$ cat src/rtl/rf_pkg.sv
// rf_pkg: register-file constants and the write-back request record.
package rf_pkg;
   localparam int RF_DATA_W   = 19;
   localparam int RF_ADDR_W   = 4;
   localparam int RF_NUM_REGS = 16;
   localparam int RF_ZERO_REG = 0;
   typedef struct packed {
      logic                 valid;
      logic [RF_ADDR_W-1:0] addr;
      logic [RF_DATA_W-1:0] data;
   } wb_req_t;
endpackage

$ cat src/rtl/rr_arbiter.sv
// rr_arbiter: combinational round-robin pick, search from ptr wrapping modulo NUM_REQ.
module rr_arbiter #(
   parameter int NUM_REQ = 3,
   localparam int PW = $clog2(NUM_REQ)
) (
   input  logic [NUM_REQ-1:0] req,
   input  logic [PW-1:0]      ptr,
   output logic [NUM_REQ-1:0] gnt,
   output logic [PW-1:0]      idx
);
   logic [PW-1:0] j;
   always_comb begin
      gnt = '0;
      idx = '0;
      j   = '0;
      for (int k = NUM_REQ - 1; k >= 0; k--) begin
         j = PW'((int'(ptr) + k) % NUM_REQ);
         if (req[j]) begin
            gnt = '0;
            gnt[j] = 1'b1;
            idx = j;
         end
      end
   end
endmodule

$ cat src/rtl/rf_wb_arbiter.sv
// rf_wb_arbiter: round-robin write-back arbiter with one staged write, forwarding and starvation flag.
module rf_wb_arbiter
   import rf_pkg::*;
#(
   parameter int NUM_REQ = 3,
   parameter int DATA_W  = RF_DATA_W,
   parameter int ADDR_W  = RF_ADDR_W
) (
   input  logic                      clk,
   input  logic                      rst_n,
   input  logic                      wb_stall,
   input  logic [NUM_REQ-1:0]        req_valid,
   input  logic [NUM_REQ*ADDR_W-1:0] req_addr,
   input  logic [NUM_REQ*DATA_W-1:0] req_data,
   output logic [NUM_REQ-1:0]        req_ready,
   output logic                      wr_en,
   output logic [ADDR_W-1:0]         wr_addr,
   output logic [DATA_W-1:0]         wr_data,
   input  logic [ADDR_W-1:0]         fwd_addr1,
   input  logic [ADDR_W-1:0]         fwd_addr2,
   output logic                      fwd_hit1,
   output logic                      fwd_hit2,
   output logic [DATA_W-1:0]         fwd_data1,
   output logic [DATA_W-1:0]         fwd_data2,
   output logic                      grant_cnt_ovf
);
   localparam int PW = $clog2(NUM_REQ);
   localparam logic [ADDR_W-1:0] ZERO = ADDR_W'(RF_ZERO_REG);
   logic [PW-1:0]      rr_ptr;
   logic [PW-1:0]      gnt_idx;
   logic [NUM_REQ-1:0] gnt;
   logic [NUM_REQ-1:0] at_max;
   logic               grant;
   logic [ADDR_W-1:0]  sel_addr;
   logic [DATA_W-1:0]  sel_data;
   logic [7:0]         wait_cnt [NUM_REQ];
   rr_arbiter #(.NUM_REQ(NUM_REQ)) u_arb (
      .req(req_valid),
      .ptr(rr_ptr),
      .gnt(gnt),
      .idx(gnt_idx)
   );
   assign req_ready = (rst_n && !wb_stall) ? gnt : '0;
   assign grant     = |req_ready;
   assign sel_addr  = req_addr[gnt_idx*ADDR_W +: ADDR_W];
   assign sel_data  = req_data[gnt_idx*DATA_W +: DATA_W];
   assign fwd_hit1  = wr_en && (fwd_addr1 == wr_addr) && (fwd_addr1 != ZERO);
   assign fwd_hit2  = wr_en && (fwd_addr2 == wr_addr) && (fwd_addr2 != ZERO);
   assign fwd_data1 = fwd_hit1 ? wr_data : '0;
   assign fwd_data2 = fwd_hit2 ? wr_data : '0;
   // flag rises on the same edge a waiting counter lands on 255
   always_comb begin
      at_max = '0;
      for (int i = 0; i < NUM_REQ; i++)
         at_max[i] = req_valid[i] && !req_ready[i] && (wait_cnt[i] >= 8'd254);
   end
   always_ff @(posedge clk or negedge rst_n) begin
      if (!rst_n) begin
         wr_en         <= 1'b0;
         wr_addr       <= '0;
         wr_data       <= '0;
         rr_ptr        <= '0;
         grant_cnt_ovf <= 1'b0;
         for (int i = 0; i < NUM_REQ; i++) wait_cnt[i] <= '0;
      end else begin
         wr_en <= grant && (sel_addr != ZERO);
         if (grant) begin
            wr_addr <= sel_addr;
            wr_data <= sel_data;
            rr_ptr  <= (int'(gnt_idx) == NUM_REQ - 1) ? '0 : gnt_idx + 1'b1;
         end
         if (|at_max) grant_cnt_ovf <= 1'b1;
         for (int i = 0; i < NUM_REQ; i++)
            if (req_ready[i]) wait_cnt[i] <= '0;
            else if (req_valid[i] && wait_cnt[i] != 8'hFF) wait_cnt[i] <= wait_cnt[i] + 8'd1;
      end
   end
endmodule

$ cat config.mk
export PLATFORM = asap7
export DESIGN_NAME = rf_wb_arbiter
export DESIGN_NICKNAME = d
export VERILOG_FILES = /design/src/rtl/rf_pkg.sv /design/src/rtl/rr_arbiter.sv /design/src/rtl/rf_wb_arbiter.sv
export SDC_FILE = /design/constraint.sdc
export NUM_CORES = 1
export LEC_CHECK = 0
export BUFFER_PORTS_ARGS = -buffer_cell BUFx2_ASAP7_75t_R
export CAP_MARGIN = 20
export CORE_AREA = 1 1 11 11.2
export CORNER = BC
export CTS_CLUSTER_SIZE = 28
export DETAILED_ROUTE_END_ITERATION = 16
export DIE_AREA = 0 0 12 12.2
export GPL_TIMING_DRIVEN = 1
export PLACE_DENSITY = 0.79
export SETUP_SLACK_MARGIN = 15.0
export SKIP_CTS_REPAIR_TIMING = 1
export SLEW_MARGIN = 25
export SYNTH_ARGS = -nofsm -noshare
export SYNTH_HDL_FRONTEND = slang
export SYNTH_HIERARCHICAL = 1
export SYNTH_MINIMUM_KEEP_SIZE = 0
export SYNTH_SLANG_ARGS = --single-unit
$ cat constraint.sdc
# times in ps, capacitances in fF
create_clock -name clk -period 310 [get_ports clk]
set_clock_uncertainty 20 [all_clocks]
set_input_delay 46.5 -clock clk [delete_from_list [all_inputs] [get_ports clk]]
set_output_delay 46.5 -clock clk [all_outputs]
set_load 0.5 [all_outputs]
Yosys cells after proc, flatten, opt, wreduce, memory -nomap -nowiden

Cells that the tools add are included.

Output and inout port bits: 68
Bits in registers: 51

Mux-type cells: 28
Equality and inequality tests: 6
$mul: 1
Divide/modulo/power cells: 3
Shift operators: 2
Reduce and logical (&&, ||, !) cells: 30
Magnitude comparators: 9
$add $sub $neg: 6

Operators by type and width:

| operator                | number |
|---|---|
| $mod A32 B3 Y32 const B | 2 |
| $shiftx A57 B8 Y19      | 1 |
| $mux W8                 | 6 |
| $mux W19                | 2 |
| $mod A3 B3 Y32 const B  | 1 |
| $add A8 B1 Y8 const B   | 3 |
| $ge A8 B8 Y1 const B    | 3 |
| $ne A8 B8 Y1 const B    | 3 |
| $logic_and A1 B1 Y1     | 18 |
| $mux W3                 | 4 |
| $reduce_bool A4 Y1      | 3 |
| $shiftx A12 B5 Y4       | 1 |
| $lt A2 B3 Y1 const B    | 3 |
| $eq A4 B4 Y1            | 2 |
| $mux W2                 | 4 |
| $mul A2 B5 Y7 const B   | 1 |
| $bmux W1 S2             | 3 |
| $demux W1 S2            | 3 |
| $ge A2 B1 Y1 const B    | 3 |
| $mux W1                 | 6 |
| $reduce_bool A2 Y1      | 3 |
| $reduce_or A3 Y1        | 2 |
| $logic_not A1 Y1        | 4 |
| $add A2 B1 Y3 const B   | 1 |
| 3 further kinds         | 3 |

Logic depth before layout (Yosys ltp)

Gate-level depths: netlist of run 1.

Depth in word-level cells: 14
Gate-level depth with buffers: 11
Depth with buffers taken out: 9

Modules after synthesis

The synthesis of run 1 kept the hierarchy.

By module, submodules not included:

| module        | area an instance (um2) | times used | sequential area each (um2) | cells an instance |
|---|---|---|---|---|
| rf_wb_arbiter | 47.195                 | 1          | 19.333                     | 355 |
| rr_arbiter    | 1.327                  | 1          | 0.000                      | 14 |

Least setup slack after synthesis of run 1

No wires, ideal clock.

Kind: reg2reg
Start point: register rr_ptr[0]
End point: register wr_data[10]
Clock period less this slack: 250.0 ps
Setup slack: 60.0 ps
Library setup time: 14.7 ps
Path buffers: 3
Arrival time: 215.4 ps
Cell stages (with the launch flop): 12
Cells stage by stage: DFFASRHQNx1 -> INVx1 -> INVx2 -> AO22x1 -> OA21x2 -> BUFx2 -> INVx1 -> BUFx2 -> BUFx2 -> AO21x1 -> AO221x1 -> OA21x2

Longest elaborated chain between the ends: 11
Elaborated cells between the ends (all ways): 36
Those cells by class: 2 x add/sub; 1 x mul; 3 x div; 6 x order compare; 1 x shift; 19 x mux; 4 x reduce/logical

Ends and longest elaborated chain:

| item                                                                      | line                | RTL |
|---|---|---|
| start, declared                                                           | rf_wb_arbiter.sv:29 | `logic [PW-1:0] rr_ptr;` |
| start signal, assigned                                                    | rf_wb_arbiter.sv:70 | `rr_ptr <= (int'(gnt_idx) == NUM_REQ - 1) ? '0 : gnt_idx + 1'b1;` |
| $add A2 B2 Y3                                                             | rr_arbiter.sv:17    | `j = PW'((int'(ptr) + k) % NUM_REQ);` |
| $mod A32 B3 Y32                                                           | rr_arbiter.sv:17    |  |
| $lt A2 B3 Y1 (implied by the code) / $ge A2 B1 Y1 (equally long branches) | rr_arbiter.sv:20    | `gnt[j] = 1'b1;` |
| $logic_and A1 B1 Y1 (implied by the code)                                 | rr_arbiter.sv:20    |  |
| $mux W1 (implied by the code)                                             | rr_arbiter.sv:20    |  |
| $demux W1 S2                                                              | rr_arbiter.sv:20    |  |
| $mux W3 (2 in series)                                                     | rr_arbiter.sv:18    | `if (req[j]) begin` |
| $mux W3 (*)                                                               | rr_arbiter.sv:18    |  |
| via gnt[2]                                                                | rf_wb_arbiter.sv:31 | `logic [NUM_REQ-1:0] gnt;` |
| $mux W3 (*)                                                               | rf_wb_arbiter.sv:43 | `assign req_ready = (rst_n && !wb_stall) ? gnt : '0;` |
| $reduce_or A3 Y1 (*)                                                      | rf_wb_arbiter.sv:44 | `assign grant = \|req_ready;` |
| end signal, assigned                                                      | rf_wb_arbiter.sv:69 | `wr_data <= sel_data;` |
| end, declared                                                             | rf_wb_arbiter.sv:18 | `output logic [DATA_W-1:0] wr_data,` |

Mark *: on every way through the listed nets, which the timed path passes. The rest lies on a longest branch. The select of a mux whose other input is x is not followed.
A chain may end at the register's enable or synchronous reset.

Worst setup path in the final report of run 1

Start point: register wr_addr[3]
End point: output port fwd_data1[9]

Longest elaborated chain between the ends: 4

Ends and longest elaborated chain:

| item                              | line                | RTL |
|---|---|---|
| start, declared                   | rf_wb_arbiter.sv:17 | `output logic [ADDR_W-1:0] wr_addr,` |
| start signal, assigned            | rf_wb_arbiter.sv:68 | `wr_addr <= sel_addr;` |
| $eq A4 B4 Y1                      | rf_wb_arbiter.sv:47 | `assign fwd_hit1 = wr_en && (fwd_addr1 == wr_addr) && (fwd_addr1 != ZERO);` |
| $logic_and A1 B1 Y1 (2 in series) | rf_wb_arbiter.sv:47 |  |
| $mux W19                          | rf_wb_arbiter.sv:49 | `assign fwd_data1 = fwd_hit1 ? wr_data : '0;` |
| end, declared                     | rf_wb_arbiter.sv:23 | `output logic [DATA_W-1:0] fwd_data1,` |

Every way passes these cells.

==> out/qor.log, run 1 <==
qor: setup_path.worstSetupStartpointType flop
qor: logic_synthesis.ys_ff_latch 51
qor: sta.rsz0062_at_grt true
qor: logic_synthesis.synth.top_cell.area_share 39.8%
qor: global_route.first_global_vias 3930
qor: route.first_iter_violations 78
qor: final_layout.n_antenna_cell 0
qor: power_and_ir_drop.sequentialPowerShare 41.1%
qor: logic_synthesis.synthesis.area_per_instance 0.131 um^2
qor: route.first_pass_iters 4
qor: logic_synthesis.postSynth.asyncResetShare 100%
qor: status.run_status completed
qor: placed_design.dpl_worst_slack 30.0 ps
qor: logic_synthesis.yosys-top-cells-area DFFASRHQNx1_ASAP7_75t_R (40%), NOR2x1_ASAP7_75t_R (7.2%), AND2x2_ASAP7_75t_R (6.5%), AO221x1_ASAP7_75t_R (5.4%), OA21x2_ASAP7_75t_R (4.8%)
qor: sta.postLayoutSetupSlackWorst 8.61 ps
qor: global_route.grt_first_pass_wirelength 1.83 mm
qor: global_route.grt_total_usage 9.50%
qor: global_route.gr-total-overflow 0
qor: die.width_of_the_die 12 um
qor: cts.clk_latency 44 ps
qor: placed_design.final_weighted_congestion_in_routability_driven_placement 0.565
qor: power_and_ir_drop.peak_ir_drop_on_the_vdd_network 6.27 mV
qor: placed_design.hpwlAfterDp 983 um
qor: logic_synthesis.synthCells 369
qor: sta.min_period 301 ps
qor: sta.fmax 3320 MHz
qor: power_and_ir_drop.cellInternalPower 766 uW
qor: logic_synthesis.synth-seq-area-share 39.8%
qor: route.routed-wl-m3 577 um
qor: sta.maxSlewHeadroom 64.4%
qor: final_layout.final_area 65.3 um^2
qor: sta.timing.final.setup_violations 0
qor: worst_hold_path.hold_class in -> reg
qor: logic_synthesis.post_synth_instance_area 48.5 um^2
qor: die.fp.dieArea 146 um^2
qor: sta.worst_pin_slew 114 ps
qor: sta.fin_crit_sh 97.2%
qor: die.start_util 48.9%
qor: logic_synthesis.yosysTopAreaCell DFFASRHQNx1_ASAP7_75t_R
qor: power_and_ir_drop.power.switching_fraction 37.0%
qor: global_route.largest_net_degree_at_the_start_of_global_routing 51
qor: sta.timing_max_transition_violations_final 0
qor: setup_path.critical_path_required 244 ps
qor: route.drt-total-wl 1.20 mm
qor: sta.report.final.hold_viol_count 0
qor: final_layout.drive_above_1_share 46.3%
qor: route.drt-vias-per-instance 6.36
qor: route.route.top_layer_used M5
qor: final_layout.final_design_utilization 65.8%
qor: cts.ctsRootBufferMaster BUFx2_ASAP7_75t_R
qor: power_and_ir_drop.finalPower 1.22 mW
qor: final_layout.layout_overhead_on_the_synthesized_area 34.6%
qor: logic_synthesis.synthTopCellsByCount INVx1_ASAP7_75t_R (53), DFFASRHQNx1_ASAP7_75t_R (51), NOR2x1_ASAP7_75t_R (40)
qor: setup_path.crit_path_end_kind output port
qor: route.wl_m4 132 um
qor: setup_path.path_class reg -> out
qor: setup_path.crit-reg2reg-launch rr_ptr[1]
qor: cts.clock_tree.buffer_depth 2
qor: cts.clock_sinks 51
qor: final_layout.fillCellCount 548
qor: setup_path.crit_fanout 20
qor: power_and_ir_drop.p_leak 33.7 nW
qor: cts.path_clk_slew 35 ps
qor: worst_hold_path.hold_path.startpoint req_valid[1]
qor: run.number_of_max_cap_violations 0
qor: logic_synthesis.warnings_from_yosys 33
qor: final_layout.fin_nets 665
qor: power_and_ir_drop.p_clk_share 10.8%
qor: power_and_ir_drop.power.density 18600 nW/um^2
qor: power_and_ir_drop.net-switching-power 450 uW
qor: placed_design.place.port_buffers 150
qor: sta.hold-worst-slack 5.55 ps
qor: die.design.core.area 99.3 um^2
qor: setup_path.critPathLaunch wr_addr[3]
qor: placed_design.dpl-instance-area 63.0 um^2
qor: cts.tritoncts built
qor: die.die_h 12.2 um
qor: die.floorplan.rows 37
qor: power_and_ir_drop.combinational_cell_fraction_of_total_power 48.1%
qor: cts.numCtsBuffers 5
qor: logic_synthesis.synthFlopType DFFASRHQNx1_ASAP7_75t_R
qor: setup_path.critPathArrivalTime 235 ps
qor: die.num_io_pins 151
qor: cts.cts_h_tree_depth 2
qor: route.wl_m2 390 um
qor: route.detailroute.via_count 4181
qor: logic_synthesis.post-synth-top-count-cell INVx1_ASAP7_75t_R
qor: route.remaining_design_rule_violation_count 0
qor: logic_synthesis.netlist-cell-type-count 34
qor: route.avgRoutedWirePerCell 1.82 um
qor: route.ant_nets 0
==> power groups by stage <==
stage / clock [mW] / combinational, mW / sequential, mW
floorplan: 0 / 0.431 / 0.499
global placement: 0 / 0.556 / 0.510
global route: 0.139 / 0.614 / 0.508
detailed placement: 0 / 0.563 / 0.513
CTS: 0.133 / 0.564 / 0.506
finish: 0.132 / 0.584 / 0.499
==> stage by stage <==
step                cells  TNS, ps
finish                657        0
global route          657        0
CTS                   641    -96.1
detailed placement    633        0
global placement      633        0
floorplan             419        0
==> placed cells by master (no fill, tap or decap), types with 3 or more instances in the layout <==
master                   instances
AOI211x1_ASAP7_75t_R             3
AND2x2_ASAP7_75t_R              36
OA21x2_ASAP7_75t_R              23
TIEHIx1_ASAP7_75t_R             51
NOR2x1_ASAP7_75t_R              40
BUFx6f_ASAP7_75t_R               3
INVx2_ASAP7_75t_R                4
AO21x1_ASAP7_75t_R              26
OR3x1_ASAP7_75t_R               11
AOI21x1_ASAP7_75t_R              3
OR2x2_ASAP7_75t_R                8
NAND2x1_ASAP7_75t_R              8
AND3x1_ASAP7_75t_R              17
XOR2x2_ASAP7_75t_R               3
OR4x1_ASAP7_75t_R               10
AO22x1_ASAP7_75t_R               8
INVx1_ASAP7_75t_R               53
AO221x1_ASAP7_75t_R             18
BUFx3_ASAP7_75t_R               13
BUFx2_ASAP7_75t_R              163
XNOR2x2_ASAP7_75t_R              9
DFFASRHQNx1_ASAP7_75t_R         51
==> final cells by class <==
| class | instances | area (um^2) | area share, % |
|---|---|---|---|
| clock buffers | 6 | 0.598 | 0.915 |
| flip-flops and latches | 51 | 19.3 | 29.6 |
| clock inverters | 2 | 0.175 | 0.268 |
| inverters | 57 | 2.55 | 3.91 |
| repair buffers | 174 | 13.1 | 20.0 |
| well taps | 74 | 2.16 | 3.30 |
| tie cells | 51 | 2.23 | 3.41 |
| multi-input cells | 242 | 25.2 | 38.6 |
==> path summary, 6_finish.rpt <==
check / endpoint / slack [ps] / cells past startpoint
max: fwd_data1[9] / 9 / 7
min: wait_cnt[8] / 6 / 2
max reg2reg: wr_data[15] / 34 / 10
min reg2reg: wait_cnt[15] / 20 / 1
max in group asynchronous: wait_cnt[20] / 201 / 4
min in group asynchronous: wait_cnt[2] / 11 / 4
==> metal layers <==
layer / track usage, % / up-vias
M5: 4.61 / 0
M3: 19.5 / 345
M4: 2.25 / 99
M2: 20.2 / 2122
M1: - / 1615
M6: 0 / 0
M7: 0 / -
==> logic make-up (layout without fill, tap and decap cells) <==
kind of cell | Yosys count | count (layout) | share of synthesized area (%)
AO/OA/AOI/OAI | 89 | 89 | 21.1
XOR/XNOR | 13 | 13 | 4.33
buffers and inverters | 75 | 239 | 8.26
flip-flops | 51 | 51 | 39.8
other | 1 | 51 | 0.0901
AND/OR/NAND/NOR | 140 | 140 | 26.4
==> worst max-delay path: stages, from the launching register on <==
cell	delay, ps
DFFASRHQNx1_ASAP7_75t_R	52
AND3x1_ASAP7_75t_R	19
OR3x1_ASAP7_75t_R	21
OA21x2_ASAP7_75t_R	13
OR5x1_ASAP7_75t_R	31
BUFx6f_ASAP7_75t_R	22
NOR2x1_ASAP7_75t_R	11
BUFx2_ASAP7_75t_R	14
==> state kept, by name, indices dropped and copies added, names as in the netlist <==
name / flops
wait_cnt: 24
wr_data: 19
wr_addr: 4
rr_ptr: 2
grant_cnt_ovf: 1
wr_en: 1
(Power assumes the default switching activity.)
==> run 2: changes to the inputs <==
--- a/config.mk
+++ b/config.mk
@@ -6,13 +6,15 @@
 export NUM_CORES = 1
 export LEC_CHECK = 0
+export ABC_AREA = 1
 export BUFFER_PORTS_ARGS = -buffer_cell BUFx2_ASAP7_75t_R
 export CAP_MARGIN = 20
-export CORE_AREA = 1 1 11 11.2
+export CORE_AREA = 1 1 11.9 12.1
 export CORNER = BC
 export CTS_CLUSTER_SIZE = 28
 export DETAILED_ROUTE_END_ITERATION = 16
-export DIE_AREA = 0 0 12 12.2
+export DIE_AREA = 0 0 12.9 13.1
 export GPL_TIMING_DRIVEN = 1
-export PLACE_DENSITY = 0.79
+export PLACE_DENSITY = 0.77
+export REMOVE_ABC_BUFFERS = 1
 export SETUP_SLACK_MARGIN = 15.0
 export SKIP_CTS_REPAIR_TIMING = 1
==> constraint.sdc (replaced) <==
# times in ps, capacitances in fF
create_clock -name clk -period 310 [get_ports clk]
set_clock_uncertainty 20 [all_clocks]
set_input_delay 15.5 -clock clk [delete_from_list [all_inputs] [get_ports clk]]
set_output_delay 15.5 -clock clk [all_outputs]
set_load 0.5 [all_outputs]
==> run 2 against run 1 <==
Effect of this change: the run now ends with negative hold slack unresolved; non-clock buffer count is 145 higher; global-route usage hardly changed; sequential cell count stayed put; wire length is 38% higher; core utilization is 6.5 points higher; largest power group unchanged; highest routed layer unchanged.
==> out/qor.log, run 2 <==
qor: status.run_status finished with violations [was completed]
qor: status.violations negative hold slack
qor: sta.fin_crit_sh 93.8% [was 97.2%]
qor: final_layout.final_area 84.8 um^2 [was 65.3 um^2]
qor: cts.tritoncts built [unchanged]
qor: run.number_of_max_cap_violations 0 [unchanged]
qor: setup_path.critPathArrivalTime 255 ps [was 235 ps]
qor: cts.numCtsBuffers 5 [unchanged]
qor: worst_hold_path.hold_class in -> reg [unchanged]
qor: logic_synthesis.postSynth.asyncResetShare 100% [unchanged]
qor: route.drt-total-wl 1.65 mm [was 1.20 mm]
qor: power_and_ir_drop.peak_ir_drop_on_the_vdd_network 9.73 mV [was 6.27 mV]
qor: die.num_io_pins 151 [unchanged]
qor: route.first_iter_violations 63 [was 78]
qor: route.first_pass_iters 4 [unchanged]
qor: final_layout.fin_nets 883 [was 665]
qor: final_layout.final_cell_mix BUFx2_ASAP7_75t_R (299), AND2x2_ASAP7_75t_R (65), NAND2x1_ASAP7_75t_R (59) [was BUFx2_ASAP7_75t_R (163), INVx1_ASAP7_75t_R (53), DFFASRHQNx1_ASAP7_75t_R (51), TIEHIx1_ASAP7_75t_R (51), NOR2x1_ASAP7_75t_R (40)]
qor: logic_synthesis.synth-seq-area-share 33.3% [was 39.8%]
qor: route.wl_m2 515 um [was 390 um]
qor: placed_design.final_weighted_congestion_in_routability_driven_placement 0.534 [was 0.565]
qor: route.drt-vias-per-instance 6.27 [was 6.36]
qor: logic_synthesis.yosysTopAreaCell DFFASRHQNx1_ASAP7_75t_R [unchanged]
qor: logic_synthesis.synthesis.area_per_instance 0.130 um^2 [was 0.131 um^2]
qor: final_layout.drive_above_1_share 54.0% [was 46.3%]
qor: sta.rsz0062_at_grt true [unchanged]
qor: die.width_of_the_die 12.9 um [was 12 um]
qor: global_route.grt_total_usage 9.50% [about the same]
qor: logic_synthesis.synthTopCellsByCount AND2x2_ASAP7_75t_R (65), NAND2x1_ASAP7_75t_R (59), INVx1_ASAP7_75t_R (54) [was INVx1_ASAP7_75t_R (53), DFFASRHQNx1_ASAP7_75t_R (51), NOR2x1_ASAP7_75t_R (40)]
qor: sta.maxSlewHeadroom 68.1% [was 64.4%]
qor: sta.min_period 291 ps [was 301 ps]
qor: setup_path.crit_path_end_kind output port [unchanged]
qor: sta.hold-worst-slack -10.9 ps [was 5.55 ps]
qor: setup_path.path_class reg -> out [unchanged]
qor: global_route.largest_net_degree_at_the_start_of_global_routing 40 [was 51]
qor: final_layout.n_antenna_cell 0 [unchanged]
qor: die.design.core.area 117 um^2 [was 99.3 um^2]
qor: logic_synthesis.synth.top_cell.area_share 33.3% [was 39.8%]
qor: final_layout.largest_register_ff_count 24 [unchanged]
qor: global_route.gr-total-overflow 0 [unchanged]
qor: final_layout.final_design_utilization 72.3% [was 65.8%]
qor: logic_synthesis.post-synth-top-count-cell AND2x2_ASAP7_75t_R [was INVx1_ASAP7_75t_R]
qor: placed_design.place.port_buffers 150 [unchanged]
qor: die.die_h 13.1 um [was 12.2 um]
qor: logic_synthesis.synthFlopType DFFASRHQNx1_ASAP7_75t_R [unchanged]
qor: logic_synthesis.netlist-cell-type-count 38 [was 34]
qor: setup_path.critical_path_required 275 ps [was 244 ps]
qor: die.floorplan.rows 40 [was 37]
qor: route.routed-wl-m3 860 um [was 577 um]
qor: global_route.first_global_vias 4464 [was 3930]
qor: die.start_util 49.6% [was 48.9%]
qor: route.avgRoutedWirePerCell 1.88 um [was 1.82 um]
qor: logic_synthesis.warnings_from_yosys 33 [unchanged]
qor: power_and_ir_drop.power.density 21000 nW/um^2 [was 18600 nW/um^2]
qor: route.ant_nets 0 [unchanged]
qor: logic_synthesis.yosys-top-cells-area DFFASRHQNx1_ASAP7_75t_R (33%), OAI21x1_ASAP7_75t_R (10%), AND2x2_ASAP7_75t_R (9.8%), NAND2x1_ASAP7_75t_R (8.9%), NOR2x1_ASAP7_75t_R (5.3%) [was DFFASRHQNx1_ASAP7_75t_R (40%), NOR2x1_ASAP7_75t_R (7.2%), AND2x2_ASAP7_75t_R (6.5%), AO221x1_ASAP7_75t_R (5.4%), OA21x2_ASAP7_75t_R (4.8%)]
qor: sta.report.final.hold_viol_count 16 [was 0]
qor: sta.timing_max_transition_violations_final 0 [unchanged]
qor: sta.setup-tns-final 0 ps [unchanged]
qor: placed_design.dpl-instance-area 72.7 um^2 [was 63.0 um^2]
qor: cts.clk_latency 44 ps [about the same]
qor: sta.worst_pin_slew 102 ps [was 114 ps]
qor: placed_design.hpwlAfterDp 1.09 mm [was 983 um]
qor: setup_path.worstSetupStartpointType flop [unchanged]
qor: logic_synthesis.synthCells 447 [was 369]
qor: logic_synthesis.post_synth_instance_area 58.1 um^2 [was 48.5 um^2]
qor: global_route.grt_first_pass_wirelength 2.10 mm [was 1.83 mm]
qor: sta.fmax 3440 MHz [was 3320 MHz]
qor: cts.clock_sinks 51 [unchanged]
qor: power_and_ir_drop.finalPower 1.78 mW [was 1.22 mW]
qor: cts.clock_tree.buffer_depth 2 [unchanged]
qor: cts.path_clk_slew 20 ps [was 35 ps]
qor: final_layout.layout_commonest_cell BUFx2_ASAP7_75t_R [unchanged]
qor: route.wl_m4 210 um [was 132 um]
qor: logic_synthesis.ys_ff_latch 51 [unchanged]
qor: setup_path.crit_fanout 5 [was 20]
qor: route.remaining_design_rule_violation_count 0 [unchanged]
qor: sta.timing.final.setup_violations 0 [unchanged]
qor: final_layout.largest_register wait_cnt [unchanged]
qor: power_and_ir_drop.p_leak 45.9 nW [was 33.7 nW]
qor: cts.ctsRootBufferMaster BUFx4_ASAP7_75t_R [was BUFx2_ASAP7_75t_R]
qor: die.fp.dieArea 169 um^2 [was 146 um^2]
qor: cts.cts_h_tree_depth 2 [unchanged]
qor: final_layout.largest_registers wait_cnt (24), wr_data (19), wr_addr (4) [unchanged]
qor: route.detailroute.via_count 5514 [was 4181]
qor: final_layout.layout_overhead_on_the_synthesized_area 45.9% [was 34.6%]
## run 2: cell count changes in the layout (fill, tap and decap cells not counted), sizes merged, moves of 7 or more
cell	change
OAI21	+50
OR3	-9
OA21	-11
AO22	-8
AO21	-14
AND2	+30
AO221	-18
AOI221	+11
AOI21	+7
BUF	+145
AOI22	+11
AND3	-7
NAND2	+50
## run 2: path summary, 6_finish.rpt
| kind | slack (ps) | cells past startpoint | endpoint | start |
|---|---|---|---|---|
| worst max-delay path | 19 | 9 | req_ready[1] | rr_ptr[0] |
| worst min-delay path | -11 | 5 | wr_data[14] | req_data[52] |
| worst max register to register | 20 | 12 | wr_data[16] | rr_ptr[0] |
| worst min register to register | 20 | 1 | wait_cnt[6] | wait_cnt[6] |
| max in group asynchronous | 230 | 5 | wait_cnt[7] | rst_n |
| min in group asynchronous | 10 | 5 | grant_cnt_ovf | rst_n |
## run 2: kinds of logic (layout without fill, tap and decap cells)
logic type / count (synthesis) / count (layout) / share of synthesized area [%]
AO/OA/AOI/OAI: 112 / 112 / 24.0
XOR/XNOR: 9 / 9 / 2.51
buffers and inverters: 84 / 387 / 9.66
flip-flops: 51 / 51 / 33.3
other: 1 / 51 / 0.0753
AND/OR/NAND/NOR: 190 / 190 / 30.5
## run 2: layer usage
metal	share of wire (%)	global-route usage, %	vias to the layer above
M4	13	3.29	78
M7	0	0	-
M5	4.1	2.21	0
M6	0	0	0
M2	31	21.7	2908
M3	52	19.3	441
M1	-	-	2087
## run 2: critical path: stages, from the launching register on
cell and delay [ps]:
DFFASRHQNx1_ASAP7_75t_R 49, INVx2_ASAP7_75t_R 11, BUFx3_ASAP7_75t_R 18, NAND3x2_ASAP7_75t_R 14
OAI21x1_ASAP7_75t_R 12, OR2x2_ASAP7_75t_R 21, OAI21x1_ASAP7_75t_R 22, AND3x2_ASAP7_75t_R 29
BUFx3_ASAP7_75t_R 19, BUFx2_ASAP7_75t_R 15
## run 2: power by group
part	internal (mW)	total [mW]	leakage [nW]	switching, mW
logic	0.540	1.20	39.8	0.660
registers	0.361	0.456	5.63	0.0950
clock network	0.0449	0.121	0.473	0.0759
## run 2: final cells by class
type / count / area [um^2]
clock buffers: 6 / 0.583
well taps: 80 / 2.33
multi-input cells: 311 / 33.3
flip-flops and latches: 51 / 19.3
fillers: 503 / 32.4
clock inverters: 1 / 0.0729
tie cells: 51 / 2.23
repair buffers: 319 / 23.9
inverters: 61 / 3.00
## run 2: metrics by stage
| stage | worst slack, ps | cells |
|---|---|---|
| after detailed placement | 3.06 | 721 |
| after CTS | -3.07 | 728 |
| after global placement | 9.41 | 721 |
| final | 19.3 | 880 |
| after global routing | 11.8 | 880 |
| after floorplan | -46.2 | 474 |
==> run 3: changes to the inputs <==
ABC_AREA = 0   (was 1)
CORE_AREA = 1 1 11 11.2   (was 1 1 11.9 12.1)
DIE_AREA = 0 0 12 12.2   (was 0 0 12.9 13.1)
PLACE_DENSITY = 0.79   (was 0.77)
==> run 3 against run 2 <==
Effect of this change: the flow still finishes with violations (negative hold slack); clock-buffer cell count rose by 2; clock power rose by 9.9%; wire length fell by 16%; die area fell by 13%; combinational power fell by 44%; hold slack improved by 11 ps; fmax rose by 0.20%; core utilization rose by 0.41 points; via count fell by 14%; register-to-register slack improved by 2 ps; critical path depth fell by 3; critical endpoint is now fwd_data2[3]; largest cell class unchanged; highest routed layer unchanged.
==> out/qor.log, run 3 (synthesis results as in run 1) <==
qor: sta.hold-worst-slack -0.0850 ps [was -10.9 ps]
qor: final_layout.fillCellCount 475 [was 503]
qor: global_route.largest_net_degree_at_the_start_of_global_routing 52 [was 40]
qor: setup_path.critPathArrivalTime 255 ps [about the same]
qor: worst_hold_path.hold_path.startpoint req_data[8] [was req_data[52]]
qor: power_and_ir_drop.peak_ir_drop_on_the_vdd_network 5.68 mV [was 9.73 mV]
qor: sta.timing.final.setup_violations 0 [unchanged]
qor: global_route.grt_first_pass_wirelength 1.90 mm [was 2.10 mm]
qor: setup_path.worstSetupStartpointType flop [unchanged]
qor: status.violations negative hold slack [unchanged]
qor: worst_hold_path.hold_class in -> reg [unchanged]
qor: power_and_ir_drop.p_leak 37.8 nW [was 45.9 nW]
qor: final_layout.layout_overhead_on_the_synthesized_area 48.8% [was 45.9%]
qor: final_layout.largest_register_ff_count 24 [unchanged]
qor: route.drt-vias-per-instance 6.32 [was 6.27]
qor: setup_path.critical_path_required 275 ps [about the same]
qor: setup_path.worst_path_dominant_cell_family flip-flops [was simple AND/OR/NAND/NOR gates]
qor: route.detailroute.via_count 4756 [was 5514]
qor: route.first_iter_violations 137 [was 63]
qor: cts.clk_latency 43 ps [was 44 ps]
qor: global_route.gr-total-overflow 0 [unchanged]
qor: cts.cts_h_tree_depth 2 [unchanged]
qor: sta.worst_pin_slew 119 ps [was 102 ps]
qor: cts.clock_tree.buffer_depth 2 [unchanged]
qor: final_layout.drive_above_1_share 53.8% [was 54.0%]
qor: route.avgRoutedWirePerCell 1.85 um [was 1.88 um]
qor: die.num_io_pins 151 [unchanged]
qor: placed_design.place.port_buffers 150 [unchanged]
qor: setup_path.rrSetupSlack 22 ps [was 20 ps]
qor: die.die_h 12.2 um [was 13.1 um]
qor: route.wl_m4 176 um [was 210 um]
qor: cts.path_clk_slew 34 ps [was 20 ps]
qor: placed_design.cell_total_after_placement 634 [was 721]
qor: sta.min_period 290 ps [was 291 ps]
qor: route.wl_m2 405 um [was 515 um]
qor: setup_path.max_stage_delay 57 ps [was 49 ps]
qor: cts.numCtsBuffers 5 [unchanged]
qor: route.routed-wl-m3 709 um [was 860 um]
qor: route.ant_nets 0 [unchanged]
qor: final_layout.fin_nets 761 [was 883]
qor: sta.rsz0062_at_grt false [was true]
qor: setup_path.crit_path_end_kind output port [unchanged]
qor: die.fp.dieArea 146 um^2 [was 169 um^2]
qor: route.first_pass_iters 6 [was 4]
qor: cts.ctsRootBufferMaster BUFx2_ASAP7_75t_R [was BUFx4_ASAP7_75t_R]
qor: placed_design.final_weighted_congestion_in_routability_driven_placement 0.573 [was 0.534]
qor: final_layout.layout_commonest_cell BUFx2_ASAP7_75t_R [unchanged]
qor: cts.clock_sinks 51 [unchanged]
qor: cts.tritoncts built [unchanged]
qor: global_route.grt_total_usage 9.89% [was 9.50%]
qor: final_layout.final_cell_mix BUFx2_ASAP7_75t_R (264), INVx1_ASAP7_75t_R (53), DFFASRHQNx1_ASAP7_75t_R (51), TIEHIx1_ASAP7_75t_R (51), NOR2x1_ASAP7_75t_R (40) [was BUFx2_ASAP7_75t_R (299), AND2x2_ASAP7_75t_R (65), NAND2x1_ASAP7_75t_R (59)]
qor: die.floorplan.rows 37 [was 40]
qor: final_layout.n_antenna_cell 0 [unchanged]
qor: setup_path.crit_fanout 16 [was 5]
qor: setup_path.crit_buf_inv 2 [was 4]
qor: route.drt-total-wl 1.40 mm [was 1.65 mm]
qor: setup_path.critPathLaunch wr_addr[3] [was rr_ptr[0]]
qor: final_layout.layoutNonFillerInstCount 753 [was 880]
qor: die.width_of_the_die 12 um [was 12.9 um]
qor: global_route.first_global_vias 4074 [was 4464]
qor: status.run_status finished with violations [unchanged]
qor: sta.setup-tns-final 0 ps [unchanged]
qor: die.start_util 48.9% [was 49.6%]
qor: power_and_ir_drop.power.density 18100 nW/um^2 [was 21000 nW/um^2]
qor: route.remaining_design_rule_violation_count 0 [unchanged]
qor: final_layout.largest_register wait_cnt [unchanged]
qor: sta.timing_max_transition_violations_final 0 [unchanged]
qor: setup_path.path_class reg -> out [unchanged]
qor: final_layout.largest_registers wait_cnt (24), wr_data (19), wr_addr (4) [unchanged]
qor: sta.fmax 3450 MHz [was 3440 MHz]
qor: sta.fin_crit_sh 93.6% [was 93.8%]
qor: sta.report.final.hold_viol_count 1 [was 16]
qor: setup_path.crit-reg2reg-launch rr_ptr[0] [unchanged]
qor: setup_path.path_cells XNOR2x2, OR4x1, AO21x1, BUFx3, NOR2x1, BUFx2 [was INVx2, BUFx3, NAND3x2, OAI21x1, OR2x2, OAI21x1, AND3x2, BUFx3, BUFx2]
qor: die.design.core.area 99.3 um^2 [was 117 um^2]
qor: sta.maxSlewHeadroom 62.9% [was 68.1%]
qor: run.number_of_max_cap_violations 0 [unchanged]
qor: setup_path.crit_path_top_delay_cell DFFASRHQNx1_ASAP7_75t_R [unchanged]
qor: placed_design.hpwlAfterDp 971 um [was 1.09 mm]
[run 3: cell count changes in the layout (fill, tap and decap cells not counted), moves of 8 or more]
cell	before	now
NAND2x1_ASAP7_75t_R	59	9
OAI21x1_ASAP7_75t_R	52	2
BUFx2_ASAP7_75t_R	299	264
AND2x2_ASAP7_75t_R	65	36
AO221x1_ASAP7_75t_R	0	18
AO21x1_ASAP7_75t_R	12	26
AOI221x1_ASAP7_75t_R	12	1
AOI22x1_ASAP7_75t_R	11	0
OA21x2_ASAP7_75t_R	12	23
AND3x1_ASAP7_75t_R	7	17
OR3x1_ASAP7_75t_R	2	11
AO22x1_ASAP7_75t_R	0	8
BUFx3_ASAP7_75t_R	17	9
[run 3: where the power goes]
group | internal (mW) | total, mW | switching [mW] | leakage, nW
Combinational | 0.395 | 0.666 | 0.271 | 31.4
Sequential | 0.381 | 0.510 | 0.129 | 5.83
Clock | 0.0552 | 0.133 | 0.0779 | 0.565
[run 3: worst paths after layout]
path                                 to  cells after the start
setup / recovery           fwd_data2[3]                      6
setup reg to reg             wr_data[3]                     10
hold / removal               wr_data[8]                      5
hold reg to reg             wait_cnt[7]                      1
min in group asynchronous  wait_cnt[19]                      4
max in group asynchronous    wr_addr[3]                      4
[run 3: cell type report]
type                       instances  area [um^2]  share of cell area, %
tap                               74         2.16                   2.99
multi-input combinational        242         25.1                   34.8
timing repair buffer             270         20.0                   27.7
tie                               51         2.23                   3.09
clock buffer                       8        0.787                   1.09
sequential                        51         19.3                   26.8
inverter                          57         2.55                   3.53
[run 3: tightest hold or removal path: stages]
cell and delay, ps:
BUFx2_ASAP7_75t_R 10, AO21x1_ASAP7_75t_R 13, AO221x1_ASAP7_75t_R 15, BUFx2_ASAP7_75t_R 13, OA21x2_ASAP7_75t_R 11
[run 3: stage by stage]
stage | cell area [um^2] | utilization, % | worst slack, ps | power (mW) | hold WS (ps)
final | 72.2 | 72.7 | 19.9 | 1.31 | -0.0850
after global routing | 72.2 | 72.7 | 14.7 | 1.35 | 0.172
after CTS | 64.0 | 64.5 | 21.0 | 1.21 | -37.8
after detailed placement | 63.2 | 63.7 | 44.9 | 1.08 | 12.8
after global placement | 63.2 | 63.7 | 48.9 | 1.07 | 12.3
after floorplan | 49.3 | - | 15.2 | 0.913 | -21.4
[run 3: routing by layer]
layer	part of all wire (%)	track usage, %
M7	0	0
M6	0	0
M5	7.4	4.55
M4	13	3.61
M3	51	20.6
M2	29	19.8
